$ cat src/rtl/bus_arbiter_burst_scheduler_pkg.sv
// Shared types and defaults for the GLay burst-locking bus arbiter.
// Optional statistics are enabled with BUS_ARBITER_BURST_SCHEDULER_STATS_EN.
package glay_arbiter_pkg;

   localparam int ARB_MAX_BURST  = 8;
   localparam int ARB_DATA_WIDTH = 64;
   localparam int ARB_ID_WIDTH   = 2;

   typedef enum logic [0:0] {ARB_IDLE, ARB_GRANT} arb_sched_state_t;

   // Beat layout at the default widths, for code that carries a whole beat as one word.
   typedef struct packed {
      logic [ARB_DATA_WIDTH-1:0] data;
      logic                      last;
      logic [ARB_ID_WIDTH-1:0]   id;
   } arb_beat_t;

   // Round-robin successor; works for requester counts that are not powers of two.
   function automatic int arbNextPtr(input int id, input int numRequests);
      return (id >= numRequests - 1) ? 0 : id + 1;
   endfunction

endpackage

$ cat src/rtl/bus_arbiter_burst_scheduler_rr_select.sv
// Combinational round-robin pick: first requester at or above the pointer, wrapping.
module arbiter_rr_select #(
   parameter int NUM_REQUESTS = 4,
   parameter int ID_WIDTH     = $clog2(NUM_REQUESTS)
) (
   input  logic [NUM_REQUESTS-1:0] i_req,
   input  logic [ID_WIDTH-1:0]     i_rrPtr,
   output logic [NUM_REQUESTS-1:0] o_grant,
   output logic [ID_WIDTH-1:0]     o_id,
   output logic                    o_valid
);

   int                  w_idx;
   logic [ID_WIDTH-1:0] w_idxSel;

   always_comb begin
      o_grant  = '0;
      o_id     = '0;
      o_valid  = 1'b0;
      w_idx    = 0;
      w_idxSel = '0;
      for (int k = 0; k < NUM_REQUESTS; k++) begin
         w_idx = int'(i_rrPtr) + k;
         if (w_idx >= NUM_REQUESTS) begin
            w_idx = w_idx - NUM_REQUESTS;
         end
         w_idxSel = ID_WIDTH'(w_idx);
         if (!o_valid && i_req[w_idxSel]) begin
            o_valid           = 1'b1;
            o_id              = w_idxSel;
            o_grant[w_idxSel] = 1'b1;
         end
      end
   end

endmodule

$ cat src/rtl/bus_arbiter_burst_scheduler.sv
// Round-robin burst-locking scheduler onto one registered valid/ready bus.
// Define BUS_ARBITER_BURST_SCHEDULER_STATS_EN to add grant_cnt/beat_total counters.
module bus_arbiter_burst_scheduler
   import glay_arbiter_pkg::*;
#(
   parameter int NUM_REQUESTS = 4,
   parameter int DATA_WIDTH   = 64,
   parameter int MAX_BURST    = ARB_MAX_BURST,
   parameter int ID_WIDTH     = $clog2(NUM_REQUESTS),
   parameter int CNT_WIDTH    = $clog2(MAX_BURST + 1)
) (
   input  logic                                   ap_clk,
   input  logic                                   areset,
   input  logic                                   enable,
   input  logic [NUM_REQUESTS-1:0]                s_valid,
   input  logic [NUM_REQUESTS-1:0][DATA_WIDTH-1:0] s_data,
   input  logic [NUM_REQUESTS-1:0]                s_last,
   output logic [NUM_REQUESTS-1:0]                s_ready,
   output logic                                   m_valid,
   output logic [DATA_WIDTH-1:0]                  m_data,
   output logic                                   m_last,
   output logic [ID_WIDTH-1:0]                    m_id,
   input  logic                                   m_ready,
   output logic                                   busy
`ifdef BUS_ARBITER_BURST_SCHEDULER_STATS_EN
   ,
   output logic [NUM_REQUESTS-1:0][31:0]          grant_cnt,
   output logic [31:0]                            beat_total
`endif
);

   arb_sched_state_t        r_state;
   arb_sched_state_t        w_nextState;
   logic [ID_WIDTH-1:0]     r_rrPtr;
   logic [ID_WIDTH-1:0]     r_gntId;
   logic [NUM_REQUESTS-1:0] r_gntOneHot;
   logic [CNT_WIDTH-1:0]    r_beatCnt;
   logic                    r_mValid;
   logic                    r_mLast;
   logic [DATA_WIDTH-1:0]   r_mData;
   logic [ID_WIDTH-1:0]     r_mId;
   logic [NUM_REQUESTS-1:0] w_selGrant;
   logic [ID_WIDTH-1:0]     w_selId;
   logic                    w_selValid;
   logic                    w_slotFree;
   logic                    w_accept;
   logic                    w_finalBeat;
   logic                    w_startGrant;

   arbiter_rr_select #(
      .NUM_REQUESTS (NUM_REQUESTS),
      .ID_WIDTH     (ID_WIDTH)
   ) u_rrSelect (
      .i_req   (s_valid),
      .i_rrPtr (r_rrPtr),
      .o_grant (w_selGrant),
      .o_id    (w_selId),
      .o_valid (w_selValid)
   );

   // The output register can take a beat when empty or when it drains this cycle.
   assign w_slotFree   = (r_state == ARB_GRANT) && (!r_mValid || m_ready);
   assign w_accept     = w_slotFree && s_valid[r_gntId];
   assign w_finalBeat  = s_last[r_gntId] || (r_beatCnt == CNT_WIDTH'(MAX_BURST - 1));
   assign w_startGrant = (r_state == ARB_IDLE) && enable && w_selValid;

   always_ff @(posedge ap_clk) begin
      if (areset) begin
         r_state <= ARB_IDLE;
      end else begin
         r_state <= w_nextState;
      end
   end

   always_comb begin
      w_nextState = r_state;
      case (r_state)
         ARB_IDLE:  if (w_startGrant) w_nextState = ARB_GRANT;
         ARB_GRANT: if (w_accept && w_finalBeat) w_nextState = ARB_IDLE;
         default:   w_nextState = ARB_IDLE;
      endcase
   end

   always_comb begin
      s_ready = w_slotFree ? r_gntOneHot : '0;
      busy    = (r_state == ARB_GRANT) || r_mValid;
      m_valid = r_mValid;
      m_data  = r_mData;
      m_last  = r_mLast;
      m_id    = r_mId;
   end

   // Release and pointer advance happen once, on the accepted final beat only.
   always_ff @(posedge ap_clk) begin
      if (areset) begin
         r_rrPtr     <= '0;
         r_gntId     <= '0;
         r_gntOneHot <= '0;
         r_beatCnt   <= '0;
         r_mValid    <= 1'b0;
         r_mLast     <= 1'b0;
         r_mData     <= '0;
         r_mId       <= '0;
      end else begin
         if (w_startGrant) begin
            r_gntId     <= w_selId;
            r_gntOneHot <= w_selGrant;
            r_beatCnt   <= '0;
         end
         if (w_accept) begin
            r_mValid  <= 1'b1;
            r_mData   <= s_data[r_gntId];
            r_mId     <= r_gntId;
            r_mLast   <= w_finalBeat;
            r_beatCnt <= r_beatCnt + CNT_WIDTH'(1);
            if (w_finalBeat) begin
               r_rrPtr <= ID_WIDTH'(arbNextPtr(int'(r_gntId), NUM_REQUESTS));
            end
         end else if (m_ready) begin
            r_mValid <= 1'b0;
         end
      end
   end

`ifdef BUS_ARBITER_BURST_SCHEDULER_STATS_EN
   logic [NUM_REQUESTS-1:0][31:0] r_grantCnt;
   logic [31:0]                   r_beatTotal;

   always_ff @(posedge ap_clk) begin
      if (areset) begin
         r_grantCnt  <= '0;
         r_beatTotal <= '0;
      end else begin
         if (w_startGrant && (r_grantCnt[w_selId] != 32'hFFFF_FFFF)) begin
            r_grantCnt[w_selId] <= r_grantCnt[w_selId] + 32'd1;
         end
         if (r_mValid && m_ready && (r_beatTotal != 32'hFFFF_FFFF)) begin
            r_beatTotal <= r_beatTotal + 32'd1;
         end
      end
   end

   assign grant_cnt  = r_grantCnt;
   assign beat_total = r_beatTotal;
`endif

endmodule

$ cat config.mk
export PLATFORM = asap7
export DESIGN_NAME = bus_arbiter_burst_scheduler
export DESIGN_NICKNAME = d
export VERILOG_FILES = /design/src/rtl/bus_arbiter_burst_scheduler_pkg.sv /design/src/rtl/bus_arbiter_burst_scheduler_rr_select.sv /design/src/rtl/bus_arbiter_burst_scheduler.sv
export SDC_FILE = /design/constraint.sdc
export NUM_CORES = 1
export LEC_CHECK = 0
export BUFFER_PORTS_ARGS = -buffer_cell BUFx4_ASAP7_75t_R
export CAP_MARGIN = 40
export CORE_ASPECT_RATIO = 0.9
export CORE_MARGIN = 1.5
export CORE_UTILIZATION = 49
export CORNER = BC
export CTS_CLUSTER_DIAMETER = 25
export DETAILED_ROUTE_END_ITERATION = 16
export PLACE_DENSITY_LB_ADDON = 0.15
export REMOVE_ABC_BUFFERS = 1
export SYNTH_ARGS = -nofsm -noshare
export SYNTH_HDL_FRONTEND = slang
export SYNTH_HIERARCHICAL = 1
export SYNTH_MINIMUM_KEEP_SIZE = 0
export SYNTH_SLANG_ARGS = --single-unit
$ cat constraint.sdc
# times in ps, capacitances in fF
create_clock -name ap_clk -period 214 [get_ports ap_clk]
set_input_delay 10.7 -clock ap_clk [delete_from_list [all_inputs] [get_ports ap_clk]]
set_output_delay 10.7 -clock ap_clk [all_outputs]
set_load 2 [all_outputs]
==> impl_metrics.ini, run 1 <==
[run_status]
outcome = complete, but fails checks
violations = setup timing

[power_and_ir_drop]
power.leakage_nw = 87.15
vdd_drop_max_mv = 4.375
p_per_area_nw_per_um2 = 15330

[grt]
grt_max_degree = 68
grt_overflow = 0
grt_pass1_wl_um = 3852
grt_pass1_vias = 7686
grtUsageTotal_pct = 10.98

[worst_hold_path]
min_path_cells = 3
min_from = enable
hold_end = r_state$_SDFF_PP0_
min_path_type = in -> reg

[detailed_routing]
wl_m4_um = 413
drc_errors = 0
viasPerCell = 6.729
drt_iter0_markers = 191
wirelength_um = 2556
wire_per_inst_um = 2.035
ant_nets = 0
routed-wl-m3_um = 984
m2_length_um = 863
vias = 8451
drt-pass1-iter-count = 4

[floorplanning]
die_w_um = 17.21
io_pins = 341
start_util_pct = 50.66
die_area_um2 = 271.7
die_h_um = 15.79
fp-row-count = 46
fp.coreArea_um2 = 175.7

[timing]
max_slew_margin_pct = 68.88
setup_violations = 5
finalMaxSlewViolations = 0
period_needed_ps = 216.1
worstMarginPinSlew_ps = 99.57
period_share_pct = 101.0
fmax_mhz = 4627
clock_skew_ps = 3.349
tns_ps = -4.935
final-hold-violation-count = 0
final.setup.worst_slack_ps = -2.104
whs_ps = 5.217
rsz0062_at_grt = false

[synth]
ys_seq_area_share_pct = 26.53
syn_area_um2 = 89.03
syn_inst = 837
synth_seq_cells = 81
synth.area.top_cells = OA211x2 (27%), DFFHQNx1 (27%), NAND2x1 (14%)
netlist.area_leader.share_pct = 27.12
synth_top_flop_cell = DFFHQNx1
yosysWarningCount = 33
avgSynthCellArea_um2 = 0.1064
yosysUniqueCellTypes = 27
ys_async_sr_fraction_pct = 0
post-synth-top-area-cell = OA211x2

[cts]
cts_tree = built
cts_buffer_depth = 2
clockRootBuffer = BUFx4
cts_buffers = 9
htree_num_levels = 3
clk_pin_slew_ps = 20
insertion_delay_ps = 48
cts.sinks = 81

[final_layout]
fillers = 1012
mostFrequentLayoutCells = BUFx4 (349), INVx1 (209), OA211x2 (207)
stdcell_area_um2 = 127.9
antennaDiodeCount = 0
areaGrowthSynthToFinish_pct = 43.63
final_nets = 1427
layout-drive-gt1-share_pct = 54.04
layout.cells.most_common = BUFx4

[setup_path]
path_class = reg -> reg
rrSetupSlack_ps = -2
r2r-end = m_data[38]$_SDFFE_PP0P_
r2r-start = r_gntId[0]$_SDFFE_PP0P_
crit_required_ps = 262
worst-r2r-cell-count = 6
worstSetupStartpoint = r_gntId[0]$_SDFFE_PP0P_
crit_arrival_ps = 264
path_max_fanout = 42
endpoint_kind = flip-flop
start_kind = flip-flop

[flow_run]
cap_violations = 0

[placement]
place_area_um2 = 125.1
gp_congestion = 0.5657
dp_hpwl_um = 2068
pre_cts_slack_ps = 4.704
portBuffers = 340
stage by stage:
step	power, W	std cells	util, %
floorplan	0.001337	766	-
global placement	0.001515	1234	71.21
detailed placement	0.001520	1234	71.21
CTS	0.001965	1255	72.67
global route	0.002017	1256	72.77
finish	0.001961	1256	72.77
power breakdown:
part           internal, W  leakage (nW)  switching, W
Sequential        0.000651          13.3     0.0000196
Combinational     0.000477          72.0      0.000356
Clock             0.000252          1.87      0.000206
synthesized netlist by cell type, types with 3 or more instances:
master and n:
INVx1 209, OA211x2 207, NAND2x1 139, DFFHQNx1 81, OAI21x1 67, BUFx2 60, BUFx3 10, AO21x1 9
OA21x2 7, OR2x2 7, NOR2x1 6, OR3x1 6, AOI21x1 5, OR4x1 4, AND2x2 3, AND3x1 3
final cells by class:
type                            instances  area, um^2  area share [%]
Clock buffer                           14       2.056           1.608
Tap cell                               92       2.683           2.098
Multi-Input combinational cell        473       50.49           39.49
Timing Repair Buffer                  382       39.44           30.84
Sequential cell                        81       23.65           18.49
Clock inverter                          2      0.1458          0.1140
Inverter                              212       9.404           7.355
logic make-up after synthesis:
kind of cell / share of synthesized area [%]
flip-flops: 26.53
buffers and inverters: 16.75
AO/OA/AOI/OAI: 39.45
XOR/XNOR: 0.1802
AND/OR/NAND/NOR: 17.08
how the worst max path moves through the flow:
stage	end	slack [ps]	depth (start not counted)
floorplan	r_beatCnt[1]$_SDFFE_PP0P_	-751	4
global placement	m_data[37]$_SDFFE_PP0P_	8	6
detailed placement	m_data[37]$_SDFFE_PP0P_	5	6
CTS	m_data[37]$_SDFFE_PP0P_	9	6
global route	m_data[44]$_SDFFE_PP0P_	0.6	6
finish	m_data[38]$_SDFFE_PP0P_	-2	6
what timing repair did:
action | 4_1_cts | 5_1_grt
endpoints found under the hold margin | 6 | 0
gates resized for setup | 0 | 2
setup buffers | 0 | 1
hold buffers | 5 | 0
setup endpoints to repair | 0 | 20
flip-flops by register name, summed over array words and instances, names as in the netlist:
name,flops
m_valid,1
r_rrPtr,2
r_gntId,2
r_state,1
m_id,2
r_gntOneHot,4
m_last,1
m_data,64
r_beatCnt,4
worst max-delay path, stage by stage (launching register included):
cell and delay, ps:
DFFHQNx3 61, BUFx6f 22, BUFx10 32, NAND2x1 18
OA211x2 23, OAI21x1 6, OA211x2 26
metal layers:
layer / part of all wire (%) / up-vias / track usage, %
M4: 16 / 218 / 7.614
M6: 0 / 0 / 0
M1: - / 3412 / -
M3: 38 / 622 / 17.72
M5: 12 / 2 / 7.328
M7: 0 / - / 0
M2: 34 / 4197 / 22.23
(Power assumes the default switching activity.)
==> run 2: changes to the inputs <==
CTS_BUF_LIST = BUFx4_ASAP7_75t_R BUFx8_ASAP7_75t_R   (was unset)
MAX_ROUTING_LAYER = M5   (was unset)
==> run 2 against run 1 <==
Effect of this change:
- the run still ends with setup timing unresolved
- via count is 0.96% lower
- total power decreased by 5.9%
- hold slack got worse by 1.7 ps
- design area shrank 0.46%
- combinational power is essentially flat
- fmax is 0.60% higher
- clock skew grew 0.11 ps
- sequential cell count is the same
- die area stayed put
- setup slack better by 1.3 ps
- sequential share of layout area rose by 0.085 points
- critical path type unchanged
- largest cell class unchanged
- largest power group unchanged
==> impl_metrics.ini, run 2 (synthesized netlist as in run 1, its figures left out) <==
[run_status]
outcome = complete, but fails checks
violations = setup timing

[detailed_routing]
m2_length_um = 882
drc_errors = 0
drt_iter0_markers = 219
top_layer_used = M5
drt-pass1-iter-count = 4
ant_nets = 0
vias = 8370
wirelength_um = 2545
wire_per_inst_um = 2.025
viasPerCell = 6.659
routed-wl-m3_um = 972
wl_m4_um = 378

[grt]
grtUsageTotal_pct = 14.34
grt_pass1_wl_um = 3878
grt_pass1_vias = 7848
grt_overflow = 0
grt_max_degree = 80

[cts]
cts_tree = built
cts_buffer_depth = 2
cts.sinks = 81
clk_pin_slew_ps = 21
insertion_delay_ps = 49
cts_buffers = 9
clockRootBuffer = BUFx4
cts_setup_buffers = 0
htree_num_levels = 3

[power_and_ir_drop]
p_per_area_nw_per_um2 = 14500
vdd_drop_max_mv = 5.456
power_frac_comb_pct = 45.2
finalPower_w = 0.001845
switching_share_pct = 32.30
internal_power_w = 0.001249
p_seq_share_pct = 36.3
p_clk_share_pct = 18.5
power.leakage_nw = 86.41
p_sw_w = 0.0005959

[timing]
setup_violations = 3
clock_skew_ps = 3.462
fmax_mhz = 4655
final.setup.worst_slack_ps = -0.8246
period_needed_ps = 214.8
period_share_pct = 100.4
rsz0062_at_grt = false
max_slew_margin_pct = 58.87
tns_ps = -1.258
worstMarginPinSlew_ps = 131.6
whs_ps = 3.524
final-hold-violation-count = 0
finalMaxSlewViolations = 0

[placement]
place_area_um2 = 125.4
pre_cts_slack_ps = 7.895
dp_hpwl_um = 2071
portBuffers = 340
gp_congestion = 0.6225

[floorplanning]
die_area_um2 = 271.7
fp.coreArea_um2 = 175.7
die_w_um = 17.21
start_util_pct = 50.66
die_h_um = 15.79
io_pins = 341
fp-row-count = 46

[worst_hold_path]
min_path_type = in -> reg
min_from = enable

[final_layout]
antennaDiodeCount = 0
fillers = 969
mostFrequentLayoutCells = BUFx4 (349), INVx1 (209), OA211x2 (207)
areaGrowthSynthToFinish_pct = 42.97
layout.cells.most_common = BUFx4
largest_register_ff_count = 64
layout-drive-gt1-share_pct = 54.16
final_nets = 1428
stdcell_area_um2 = 127.3

[setup_path]
endpoint_kind = flip-flop
max_stage_delay_ps = 62
crit_arrival_ps = 263
worst_path_max_delay_cell = DFFHQNx3
path_max_fanout = 48
worstSetupStartpoint = r_gntId[0]$_SDFFE_PP0P_
r2r-start = r_gntId[0]$_SDFFE_PP0P_
crit_path_cell_trace = BUFx4f, BUFx6f, NAND2x1, OA211x2, OAI21x1, OA211x2
worst-path-buf-inv = 2
path_delay_family = flip-flops
crit_required_ps = 263
start_kind = flip-flop
path_class = reg -> reg
cp_common_cell = OA211x2

[flow_run]
cap_violations = 0
## run 2: changes by cell type in the layout (fill, tap and decap cells not counted)
cell     before  now
INVx3         2    5
BUFx12        2    0
BUFx4f        3    1
BUFx6f       17   19
BUFx10        1    0
BUFx24        1    0
INVx4         0    1
INVx5         0    1
NAND2x1     139  138
NAND2x2       0    1
## run 2: worst register-to-register path, delay by kind of cell, from the launching register on
kind	cells	stage delay, ps
flops	1	62
simple gates	1	48
compound gates	3	56
buf+inv	2	49
## run 2: worst paths after layout
check	cells past startpoint	endpoint	slack, ps
worst min register to register	2	r_rrPtr[1]$_SDFFE_PP0P_	49
worst min-delay path	3	r_state$_SDFF_PP0_	4
worst max register to register	6	m_data[44]$_SDFFE_PP0P_	-0.8
worst max-delay path	6	m_data[44]$_SDFFE_PP0P_	-0.8
## run 2: per-layer routing
metal / GRT usage (%) / up-vias
M1: - / 3414
M2: 22.98 / 4144
M3: 17.63 / 593
M4: 6.877 / 219
M5: 7.718 / 0
M6: - / 0
M7: - / -
## run 2: cell type report
| cell class | count | area [um^2] | area share, % |
|---|---|---|---|
| Inverter | 212 | 9.404 | 7.388 |
| Clock inverter | 7 | 0.5540 | 0.4353 |
| Clock buffer | 9 | 0.9185 | 0.7217 |
| Timing Repair Buffer | 383 | 39.53 | 31.05 |
| Multi-Input combinational cell | 473 | 50.55 | 39.71 |
| Tap cell | 92 | 2.683 | 2.108 |
| Sequential cell | 81 | 23.65 | 18.58 |
## run 2: repair_timing
action	CTS	global route
hold buffers	5	0
hold endpoints to repair	6	0
gates resized for setup	0	2
setup endpoints to repair	0	20
## run 2: through the flow
step | std cells | util [%]
after detailed placement | 1236 | 71.34
after floorplan | 766 | -
after CTS | 1257 | 72.39
final | 1257 | 72.44
after global placement | 1236 | 71.34
after global routing | 1257 | 72.44
## run 2: power by group through the flow
stage | clock network (W) | logic, W | registers (W)
after floorplan | 0 | 0.000591 | 0.000747
after global placement | 0 | 0.000828 | 0.000692
after detailed placement | 0 | 0.000832 | 0.000692
after CTS | 0.000343 | 0.000836 | 0.000670
after global routing | 0.000361 | 0.000871 | 0.000672
final | 0.000341 | 0.000835 | 0.000670
==> run 3: changes to the inputs <==
CAP_MARGIN = unset   (was 40)
CORE_UTILIZATION = 50   (was 49)
SYNTH_HIERARCHICAL = unset   (was 1)
SYNTH_MINIMUM_KEEP_SIZE = unset   (was 0)
==> run 3 against run 2 <==
Effect of this change:
- the run still ends with setup timing unresolved
- core utilization up 0.92 points
- synthesized cell count up 6.8%
- total power up 3.5%
- hold slack better by 1.3 ps
- sequential share of layout area down 0.81 points
- sequential cell count unchanged
- non-clock buffer count up 18
- die area up 1.7%
- critical endpoint is now m_data[52]$_SDFFE_PP0P_
==> impl_metrics.ini, run 3 <==
[synth]
synthTopCellsByCount = INVx1 (209), NAND2x1 (177), OA211x2 (168)
synth.area.top_cells = DFFHQNx1 (25%), OA211x2 (21%), NAND2x1 (17%)
avgSynthCellArea_um2 = 0.1037
yosysWarningCount = 1
syn_inst = 894
ys_seq_area_share_pct = 25.48
ys_async_sr_fraction_pct = 0
post-synth-top-area-cell = DFFHQNx1
syn_area_um2 = 92.71
netlist.area_leader.share_pct = 25.48
synth_top_flop_cell = DFFHQNx1
synth_seq_cells = 81
synth.most_common_cell = INVx1
yosysUniqueCellTypes = 26

[timing]
period_share_pct = 107.8
fmax_mhz = 4334
whs_ps = 4.836
clock_skew_ps = 3.434
final.setup.worst_slack_ps = -16.73
finalMaxSlewViolations = 0
period_needed_ps = 230.7
worstMarginPinSlew_ps = 143.6
setup_violations = 34
rsz0062_at_grt = true
final-hold-violation-count = 0
max_slew_margin_pct = 55.11

[detailed_routing]
routed-wl-m3_um = 1090
drt-pass1-iter-count = 4
wirelength_um = 2644
m2_length_um = 823
drt_iter0_markers = 180
vias = 8779
viasPerCell = 6.606
ant_nets = 0
wire_per_inst_um = 1.989
drc_errors = 0
wl_m4_um = 342

[cts]
cts_buffer_depth = 2
cts_buffers = 9
htree_num_levels = 3
cts_tree = built
clk_pin_slew_ps = 19
clockRootBuffer = BUFx4
cts.sinks = 81
insertion_delay_ps = 48

[grt]
grt_max_degree = 78
grt_pass1_vias = 8206
grt_pass1_wl_um = 3925
grt_overflow = 0
grtUsageTotal_pct = 14.27

[setup_path]
max_stage_delay_ps = 56
crit_path_cell_trace = BUFx6f, BUFx24, NAND2x1, OA211x2, OAI21x1, OA211x2
path_max_fanout = 77
start_kind = flip-flop
crit_required_ps = 260
path_class = reg -> reg
cp_common_cell = OA211x2
endpoint_kind = flip-flop
crit_arrival_ps = 277
worst_path_max_delay_cell = DFFHQNx3

[power_and_ir_drop]
vdd_drop_max_mv = 4.153
power_frac_comb_pct = 46.5
switching_share_pct = 31.22
internal_power_w = 0.001313
p_sw_w = 0.0005960
p_clk_share_pct = 18.7
power.leakage_nw = 92.42
p_per_area_nw_per_um2 = 14330
p_seq_share_pct = 34.8

[run_status]
violations = setup timing
outcome = complete, but fails checks

[final_layout]
areaGrowthSynthToFinish_pct = 43.69
multiInputGateArea_um2 = 54.19
final_cells = 1329
fin_util_pct = 73.36
fillers = 1046
layout.cells.most_common = BUFx4
antennaDiodeCount = 0
layout-drive-gt1-share_pct = 48.99
mostFrequentLayoutCells = BUFx4 (351), INVx1 (209), NAND2x1 (176)
final_nets = 1499
final-seq-area_um2 = 23.68
largest_register_ff_count = 64

[worst_hold_path]
min_path_type = in -> reg

[floorplanning]
die_area_um2 = 276.2
io_pins = 341
fp-row-count = 47
die_w_um = 17.35
start_util_pct = 51.06
fp.coreArea_um2 = 181.6
die_h_um = 15.92

[placement]
placed_cells = 1284
gp_congestion = 0.6195
pre_cts_slack_ps = 6.260
portBuffers = 340
dp_hpwl_um = 2071

[flow_run]
cap_violations = 0
## run 3: changes by cell type after synthesis, sizes merged, moves of 3 or more
cell	previous run	this run
OR3	6	52
OR4	4	7
AND3	3	6
BUF	71	75
NAND2	139	177
OA211	207	168
OR2	7	1
OAI21	67	28
AO21	9	17
AOI21	5	38
## run 3: cell families (layout without fill, tap and decap cells)
family,Yosys count,after routing,synth area share [%]
buffers and inverters,285,626,16.29
XOR/XNOR,1,1,0.1730
AND/OR/NAND/NOR,264,264,25.48
flip-flops,81,81,25.48
AO/OA/AOI/OAI,263,263,32.58
## run 3: per-layer routing
layer | vias to the layer above | GRT usage [%] | part of all wire (%)
M7 | - | - | 0
M6 | 0 | - | 0
M5 | 0 | 9.159 | 15
M4 | 259 | 5.684 | 13
M3 | 613 | 19.19 | 41
M2 | 4315 | 20.77 | 31
M1 | 3592 | - | -
## run 3: timing repair
action	4_1_cts	5_1_grt
resized for setup	0	18
endpoints found under the hold margin	17	0
endpoints found under the setup margin	0	21
hold buffers	6	0
setup buffers	0	21
## run 3: layout make-up
cell class,count,area share (%)
Clock inverter,3,0.1423
Clock buffer,12,1.029
Sequential cell,81,17.77
Tap cell,94,2.058
Timing Repair Buffer,401,31.40
Inverter,210,6.917
Multi-Input combinational cell,528,40.68
## run 3: metrics by stage
| stage | total power, W | setup TNS (ps) | area [um^2] |
|---|---|---|---|
| after global placement | 0.001525 | 0 | 128.1 |
| after detailed placement | 0.001530 | 0 | 128.1 |
| after floorplan | 0.001298 | -51191 | 86.82 |
| after CTS | 0.001876 | 0 | 130.1 |
| final | 0.001909 | -149.9 | 133.2 |
| after global routing | 0.001965 | -169.8 | 133.2 |
## run 3: path summary, 6_finish.rpt
path                                 endpoint  slack, ps                        start  depth (start not counted)
setup / recovery      m_data[52]$_SDFFE_PP0P_        -17      r_gntId[1]$_SDFFE_PP0P_                          6
hold / removal         m_data[4]$_SDFFE_PP0P_          5                  s_data[196]                          5
setup reg to reg      m_data[52]$_SDFFE_PP0P_        -17      r_gntId[1]$_SDFFE_PP0P_                          6
hold reg to reg   r_gntOneHot[2]$_SDFFE_PP0P_         42  r_gntOneHot[2]$_SDFFE_PP0P_                          1
## run 3: power groups by stage
stage	Clock [W]	Sequential [W]	Combinational, W
floorplan	0	0.000747	0.000552
global placement	0	0.000685	0.000840
detailed placement	0	0.000686	0.000845
CTS	0.000363	0.000664	0.000849
global route	0.000376	0.000665	0.000924
finish	0.000357	0.000664	0.000888
## run 3: worst max-delay path, delay by kind of cell (launching register included)
family	cells	cell delay, ps
AO/OA/AOI/OAI	3	58
buffers and inverters	2	41
AND/OR/NAND/NOR	1	29
flip-flops	1	56
